File: src/rtl/gf2m_pkg.sv
// Shared GF(2^163) constants for the ECC datapath (multiplier and divider).
package gf2m_pkg;

    localparam int M     = 163;
    localparam int CNT_W = 10;

    // Low-order terms of f(x) = x^163 + x^7 + x^6 + x^3 + 1; x^M is implicit.
    localparam logic [M-1:0] POLY = 163'h00C9;

    // Full modulus including the implicit x^M term.
    localparam logic [M:0] F = {1'b1, POLY};

    // Divider sequencing states.
    typedef enum logic [1:0] {
        IDLE = 2'd0,
        RUN  = 2'd1,
        FIN  = 2'd2
    } div_state_t;

endpackage

File: src/rtl/gf2m_div_x.sv
// Combinational division by x modulo f: q = g / x mod f.
// An odd g is made even by adding f first. f has bit M set, so after the
// shift the top bit of q is set and q still fits in M bits.
module gf2m_div_x
    import gf2m_pkg::*;
#(
    parameter int          W    = M,
    parameter logic [W-1:0] P   = POLY
) (
    input  logic [W-1:0] g,
    output logic [W-1:0] q
);

    // Halve g, folding in the modulus when g is odd.
    always_comb begin
        q = {1'b0, g[W-1:1]};
        if (g[0]) begin
            q = {1'b1, g[W-1:1] ^ P[W-1:1]};
        end else begin
            q = {1'b0, g[W-1:1]};
        end
    end

endmodule

File: src/rtl/gf2m_binary_divider.sv
// Sequential GF(2^163) modular divider Z = A / B mod f using the binary
// extended Euclidean algorithm. One reduction step per RUN cycle, with an
// iteration counter that forces an error exit if the loop ever runs away.
module gf2m_binary_divider
    import gf2m_pkg::*;
(
    input  logic         clk,
    input  logic         rst,
    input  logic         start,
    input  logic [M-1:0] A,
    input  logic [M-1:0] B,
    output logic [M-1:0] Z,
    output logic         busy,
    output logic         done,
    output logic         err
);

    localparam int DEG_W = $clog2(M + 1);

    localparam logic [M:0]       ONE       = {{M{1'b0}}, 1'b1};
    localparam logic [CNT_W-1:0] CNT_LIMIT = CNT_W'(4 * M + 4);
    localparam logic [CNT_W-1:0] CNT_ONE   = CNT_W'(1);

    div_state_t       state;
    logic [M:0]       u;
    logic [M:0]       v;
    logic [M-1:0]     g1;
    logic [M-1:0]     g2;
    logic [CNT_W-1:0] cnt;

    logic [M-1:0]     g1_div;
    logic [M-1:0]     g2_div;
    logic             u_is_one;
    logic             v_is_one;
    logic             u_deg_gt;

    // Index of the most-significant set bit (0 when x is 0).
    function automatic logic [DEG_W-1:0] deg_of(input logic [M:0] x);
        logic [DEG_W-1:0] d;
        d = '0;
        for (int i = 0; i <= M; i++) begin
            d = x[i] ? DEG_W'(i) : d;
        end
        return d;
    endfunction

    gf2m_div_x #(.W(M), .P(POLY)) u_div_g1 (
        .g (g1),
        .q (g1_div)
    );

    gf2m_div_x #(.W(M), .P(POLY)) u_div_g2 (
        .g (g2),
        .q (g2_div)
    );

    // Step-selection predicates for the current u, v pair.
    always_comb begin
        u_is_one = (u == ONE);
        v_is_one = (v == ONE);
        u_deg_gt = (deg_of(u) > deg_of(v));
    end

    // Control FSM plus operand datapath; all outputs are registered here.
    always_ff @(posedge clk or posedge rst) begin
        if (rst) begin
            state <= IDLE;
            u     <= '0;
            v     <= '0;
            g1    <= '0;
            g2    <= '0;
            cnt   <= '0;
            Z     <= '0;
            busy  <= 1'b0;
            done  <= 1'b0;
            err   <= 1'b0;
        end else begin
            case (state)
                IDLE: begin
                    done <= 1'b0;
                    if (start) begin
                        u   <= {1'b0, B};
                        v   <= F;
                        g1  <= A;
                        g2  <= '0;
                        cnt <= '0;
                        err <= 1'b0;
                        if (B == '0) begin
                            // Division by zero: report immediately.
                            err   <= 1'b1;
                            Z     <= '0;
                            done  <= 1'b1;
                            busy  <= 1'b0;
                            state <= FIN;
                        end else begin
                            busy  <= 1'b1;
                            state <= RUN;
                        end
                    end
                end

                RUN: begin
                    cnt <= cnt + CNT_ONE;
                    if (cnt == CNT_LIMIT) begin
                        // Loop never converged: safety exit.
                        err   <= 1'b1;
                        Z     <= '0;
                        busy  <= 1'b0;
                        done  <= 1'b1;
                        state <= FIN;
                    end else if (u_is_one) begin
                        Z     <= g1;
                        busy  <= 1'b0;
                        done  <= 1'b1;
                        state <= FIN;
                    end else if (v_is_one) begin
                        Z     <= g2;
                        busy  <= 1'b0;
                        done  <= 1'b1;
                        state <= FIN;
                    end else if (!u[0]) begin
                        u  <= u >> 1;
                        g1 <= g1_div;
                    end else if (!v[0]) begin
                        v  <= v >> 1;
                        g2 <= g2_div;
                    end else if (u_deg_gt) begin
                        u  <= u ^ v;
                        g1 <= g1 ^ g2;
                    end else begin
                        v  <= v ^ u;
                        g2 <= g2 ^ g1;
                    end
                end

                FIN: begin
                    // Single-cycle result strobe; operands are left as-is.
                    done  <= 1'b0;
                    busy  <= 1'b0;
                    state <= IDLE;
                end

                default: begin
                    busy  <= 1'b0;
                    done  <= 1'b0;
                    state <= IDLE;
                end
            endcase
        end
    end

endmodule

File: config.mk
export PLATFORM = asap7
export DESIGN_NAME = gf2m_binary_divider
export DESIGN_NICKNAME = d
export VERILOG_FILES = /design/src/rtl/gf2m_pkg.sv /design/src/rtl/gf2m_div_x.sv /design/src/rtl/gf2m_binary_divider.sv
export SDC_FILE = /design/constraint.sdc
export NUM_CORES = 2
export LEC_CHECK = 0
export BUFFER_PORTS_ARGS = -buffer_cell BUFx2_ASAP7_75t_R
export CAP_MARGIN = 20
export CORE_MARGIN = 1
export CORE_UTILIZATION = 50
export CORNER = TC
export CTS_CLUSTER_DIAMETER = 5
export DETAILED_ROUTE_END_ITERATION = 6
export PLACE_DENSITY = 0.77
export SYNTH_ARGS = -nofsm -noshare
export SYNTH_HDL_FRONTEND = slang
export SYNTH_SLANG_ARGS = --single-unit
File: constraint.sdc
# times in ps, capacitances in fF
create_clock -name clk -period 5070 [get_ports clk]
set_clock_uncertainty 5 [all_clocks]
set_input_delay 253.5 -clock clk [delete_from_list [all_inputs] [get_ports clk]]
set_output_delay 253.5 -clock clk [all_outputs]
set_load 0.5 [all_outputs]
# --- Yosys cells after proc, flatten, opt, wreduce, memory -nomap -nowiden ---
# Index checks and enable logic that the tools add are counted.
word_totals:
  regBits: 832
  in_bits: 329
classes:
  n_addsub: 1
  magnitude_cmp: 1
  eq_ne: 15
  muxes: 389
  bitwise_logic: 4
  n_reduce_logical: 11
op_table:
  columns: ["op", "n"]
  rows:
  - ["two-way mux 163 bit", 21]
  - ["two-way mux 164 bit", 14]
  - ["case mux 163 bit (2 select lines)", 3]
  - ["two-way mux 7 bit", 128]
  - ["case mux 164 bit (2 select lines)", 2]
  - ["two-way mux 8 bit", 72]
  - ["two-way mux 6 bit", 64]
  - ["equality test 164 x 1 -> 1 bit (second input constant)", 2]
  - ["XOR 164 bit", 1]
  - ["logical NOT 163 bit", 1]
  - ["XOR 163 bit", 1]
  - ["two-way mux 5 bit", 32]
  - ["two-way mux 4 bit", 16]
  - ["two-way mux 3 bit", 8]
  - ["case mux 10 bit (2 select lines)", 1]
  - ["two-way mux 2 bit", 9]
  - ["two-way mux 1 bit", 14]
  - ["!= test 2 bit (second input constant)", 7]
  - ["AND reduction 7 bit", 2]
  - ["adder 10 x 1 -> 10 bit (second input constant)", 1]
  - ["equality test 10 bit (second input constant)", 1]
  - ["two-way mux 10 bit", 1]
  - ["!= test 3 bit (second input constant)", 3]
  - ["> comparator 8 bit", 1]
  - ["other kinds (12)", 16]

# --- Logic depth before layout (Yosys ltp) ---
logic_depth:
  word_depth: 171
  depth_mapped: 38
  depth_no_buf: 34

# --- Hierarchy ---
# Synthesis repeated with hierarchy kept, for this count alone.
hier_totals:
  hier_cells: 6931
  area_unflattened_um2: 869.741
modules_own_cells:
  columns: ["mod", "n_inst", "cells_per_inst", "area_per_inst_um2"]
  rows:
  - ["gf2m_binary_divider", 1, 6605, 845.363]
  - ["gf2m_div_x", 2, 163, 12.189]

# --- Least setup slack after synthesis ---
# Ideal clock, no wire load.
synth_timing:
  path_kind: "register -> register"
  startpoint: "register v[3]"
  endpoint: "register u[3]"
  setup_time_ps: 21.6
  arrival_ps: 1108.6
  required_ps: 5043.4
  setup_slack_ps: 3934.8
  stages_incl_launch_ff: 37
  n_path_buf: 2
  synth_period_minus_slack_ps: 1135.2
  path_cell_list: "DFFASRHQNx1 > INVx2 > OA211x2 > OA211x2 > OA211x2 > OA211x2 > OA211x2 > OA211x2 > OA211x2 > OA211x2 > OA211x2 > OA211x2 > OA211x2 > OA211x2 > OA211x2 > OA211x2 > OA211x2 > OA211x2 > OA211x2 > OA211x2 > OA211x2 > OA211x2 > OA211x2 > OA211x2 > OA211x2 > OAI21x1 > AO21x1 > AO21x1 > AOI21x1 > AO21x1 > AO221x2 > AO21x1 > AOI211x1 > BUFx6f > BUFx6f > AO221x1 > AO32x1"
synth_between:
  elab_chain_len: 164
synth_rtl:
  columns: ["element", "line_no", "rtl"]
  rows:
  - ["start: declaration", "gf2m_binary_divider.sv:26", "logic [M:0] v;"]
  - ["start signal: assignment", "gf2m_binary_divider.sv:125", "v <= v >> 1;"]
  - ["start signal: assignment", "gf2m_binary_divider.sv:131", "v <= v ^ u;"]
  - ["two-way mux 2 bit", "gf2m_binary_divider.sv:42", "d = x[i] ? DEG_W'(i) : d;"]
  - ["two-way mux 3 bit (4 in a row)", "gf2m_binary_divider.sv:42", null]
  - ["two-way mux 4 bit (8 in a row)", "gf2m_binary_divider.sv:42", null]
  - ["two-way mux 5 bit (16 in a row)", "gf2m_binary_divider.sv:42", null]
  - ["two-way mux 6 bit (32 in a row)", "gf2m_binary_divider.sv:42", null]
  - ["two-way mux 7 bit (64 in a row)", "gf2m_binary_divider.sv:42", null]
  - ["two-way mux 8 bit (36 in a row)", "gf2m_binary_divider.sv:42", null]
  - ["> comparator 8 bit", "gf2m_binary_divider.sv:61", "u_deg_gt = (deg_of(u) > deg_of(v));"]
  - ["!= test 3 bit (no source line)", null, null]
  - ["AND reduction 7 bit (no source line)", null, null]
  - ["end signal: assignment", "gf2m_binary_divider.sv:82", "u <= {1'b0, B};"]
  - ["end signal: assignment", "gf2m_binary_divider.sv:122", "u <= u >> 1;"]
  - ["end signal: assignment", "gf2m_binary_divider.sv:128", "u <= u ^ v;"]
  - ["end: declaration", "gf2m_binary_divider.sv:25", "logic [M:0] u;"]
# Parallel ways exist; a longest one is shown, timed or not. The select of a mux whose other input is x is not followed.
# A chain may end at the register's enable or synchronous reset.

# --- Final worst setup path ---
layout_timing:
  startpoint: "register v[3]"
  endpoint: "register g2[119]"
layout_between:
  elab_chain_len: 164
layout_rtl:
  columns: ["element", "line_no", "rtl"]
  rows:
  - ["two-way mux 2 bit", "gf2m_binary_divider.sv:42", null]
  - ["two-way mux 3 bit (4 in a row)", "gf2m_binary_divider.sv:42", null]
  - ["two-way mux 4 bit (8 in a row)", "gf2m_binary_divider.sv:42", null]
  - ["two-way mux 5 bit (16 in a row)", "gf2m_binary_divider.sv:42", null]
  - ["two-way mux 6 bit (32 in a row)", "gf2m_binary_divider.sv:42", null]
  - ["two-way mux 7 bit (64 in a row)", "gf2m_binary_divider.sv:42", null]
  - ["two-way mux 8 bit (36 in a row)", "gf2m_binary_divider.sv:42", null]
  - ["> comparator 8 bit", "gf2m_binary_divider.sv:61", null]
  - ["!= test 3 bit (no source line)", null, null]
  - ["AND reduction 7 bit (no source line) *", null, null]
  - ["end signal: assignment", "gf2m_binary_divider.sv:126", "g2 <= g2_div;"]
  - ["end signal: assignment", "gf2m_binary_divider.sv:132", "g2 <= g2 ^ g1;"]
  - ["end: declaration", "gf2m_binary_divider.sv:28", "logic [M-1:0] g2;"]
# Every way passes the cells marked *; elsewhere a longest branch is shown, timed or not.

==> results.cfg <==
[synth]
yosys_warnings = 1
syn_inst = 6731
postSynthAreaPerCell_um2 = 0.128
ys.flop_type = DFFASRHQNx1
synthDistinctLibCells = 38
postSynth.asyncResetShare = 1.00
syn-cell-area_um2 = 861
synth-seq-cells = 831
seq_area_frac_synth = 0.366

[sta]
worst_pin_slew_ps = 569
finalHoldViolCount = 0
rsz0062_at_grt = no
slew-limit-headroom = -0.779
finalCriticalPeriod_ps = 1678
tns_ps = 0
fin_crit_sh = 0.331
hold_ws_ps = 56.9
fmax_mhz = 596
drv_slew = 237
setup_viol = 0

[clocking]
clock_latency_ps = 127
cts-buffers-inserted = 147
htree_levels = 4
cts_buffer_depth = 3
clkSinkCount = 831
cts_root_buffer = BUFx8
clkTransAtPathRegs_ps = 13
cts_resized = 0
cts_tree = built
postCtsSetupBuffers = 0
cts_hold_buf = 0

[global_route]
grt_overflow = 0
grt_max_degree = 186
grt_pass1_vias = 65336
globalRouteTotalUtil = 0.152
grt_pass1_wl_mm = 37.1

[routing]
vias = 74268
viasPerCell = 9.08
drc = 0
routedWlPerCell_um = 3.06
wl_mm = 25.0
drtPass1Iterations = 6
initialDrtViolationCount = 2808
drtAntennaViolNets = 0

[worst_setup_path]
cp_common_cell = OA211x2
cp_max_fo = 86
endpoint_kind = flop
worst-setup-path-type = flop to flop
r2r_start = v[3]
reg2regPathDepth = 39
start_kind = flop
critPathMaxStageDelay_ps = 86
cp.arrival_ps = 1783
worstPathRequired_ps = 5175
cp_top_family = compound AO/OA/AOI/OAI gates
path_buf_inv = 6
cp_slowest_cell = BUFx3
rr_endpoint = g2[119]
reg2reg_slack_ps = 3392

[die]
dieArea_um2 = 1890
fp.coreArea_um2 = 1710
num_rows = 153
die_w_um = 43.5
boundaryPins = 495
initial_utilization = 0.503
fp.dieH_um = 43.5

[finish]
layout_common_cells = 908 x INVx1, 831 x DFFASRHQNx1, 831 x TIEHIx1, 663 x AO21x1, 587 x AND2x2
drive_gt1_frac = 0.312
fillers = 8612
diodes = 0
finish.utilization = 0.570
final_nets = 8003
multi_input_area_um2 = 461
area_growth_pct = 13.4
final_common_cell = INVx1
seqCellArea_um2 = 315

[power_and_ir_drop]
p_leak_uw = 0.711
peakVddDrop_uv = 1500
powerDensity_nw_per_um2 = 1850

[min_path]
holdPathEnd = v[64]
hold_class = flop to flop
holdPathStages = 1
hp-start = v[65]

[outcome]
violations = slew limit
status = complete, but fails checks

[placement]
io_buffers = 494
hpwl_mm = 15.4
gp_congestion = 0.623

[flow_run]
maxCapViolCount = 0
-- logic make-up after synthesis --
group           share of synthesized area
compound gates                      0.301
simple gates                        0.232
buf+inv                            0.0986
flops                               0.366
xor+xnor                          0.00242
fa+ha+maj                        0.000305
other cells                     0.0000508
-- stage by stage --
stage | instances | setup WS (ps) | total power (µW) | instance area (µm²)
6_report | 8176 | 3392 | 1800 | 976
4_1_cts | 8168 | 3514 | 1770 | 973
2_1_floorplan | 7561 | 2479 | 1310 | 897
3_3_place_gp | 7900 | 3533 | 1400 | 907
3_5_place_dp | 7900 | 3523 | 1410 | 907
5_1_grt | 8176 | 3424 | 1850 | 976
-- sequential cells by signal, indices dropped and copies added, names as in the netlist --
signal and count:
done 1, err 1, Z 163, g2 163, u 164, state 2
v 164, g1 163, cnt 10
-- worst reg2reg max path, delay by kind of cell, from the launching register on --
kind / cells / stage delay [ps]
and+or+nand+nor: 1 / 140
DFF: 1 / 79
AOI/OAI and AO/OA: 32 / 1024
buffers and inverters: 6 / 414
-- cell type report --
type	count	area share
Tie cell	831	0.0372
Tap cell	383	0.0114
Timing Repair Buffer	564	0.0477
Sequential cell	831	0.323
Clock buffer	200	0.0573
Inverter	912	0.0410
Multi-Input combinational cell	4387	0.472
Clock inverter	68	0.0103
-- cells in the mapped netlist (176+ instances only) --
cell type / number / share of area
NOR2x1: 227 / 0.023
AND3x1: 222 / 0.023
BUFx2: 553 / 0.047
INVx1: 910 / 0.046
OA211x2: 506 / 0.069
AO21x1: 664 / 0.067
AO221x1: 375 / 0.064
AND2x2: 587 / 0.060
OR4x1: 209 / 0.025
NAND2x1: 274 / 0.028
AND4x1: 256 / 0.030
OA21x2: 209 / 0.025
OR3x1: 176 / 0.018
DFFASRHQNx1: 831 / 0.37
-- report_power, final --
group	switching, µW	internal [µW]	leakage, µW
logic	570	491	0.480
registers	91.5	289	0.134
clock network	120	239	0.0968
-- layer usage --
layer	part of all wire	up-vias	wire length [µm]	GRT usage
M1	-	25403	-	-
M2	0.30	39856	7510	0.350
M3	0.48	8098	11900	0.302
M4	0.18	893	4560	0.0565
M5	0.040	14	992	0.0388
M6	0.00028	4	7	0
M7	0.0010	-	25	0.00134
-- how the worst max path moves through the flow --
stage,startpoint,endpoint,slack (ps),depth (start not counted)
floorplan,rst,Z[0],2479,1
detailed placement,u[2],g2[132],3523,37
global route,v[3],g2[132],3424,39
CTS,v[3],g2[132],3514,37
global placement,u[2],g2[131],3533,37
finish,v[3],g2[119],3392,39
Note: power is estimated with default switching activity, not from simulation.
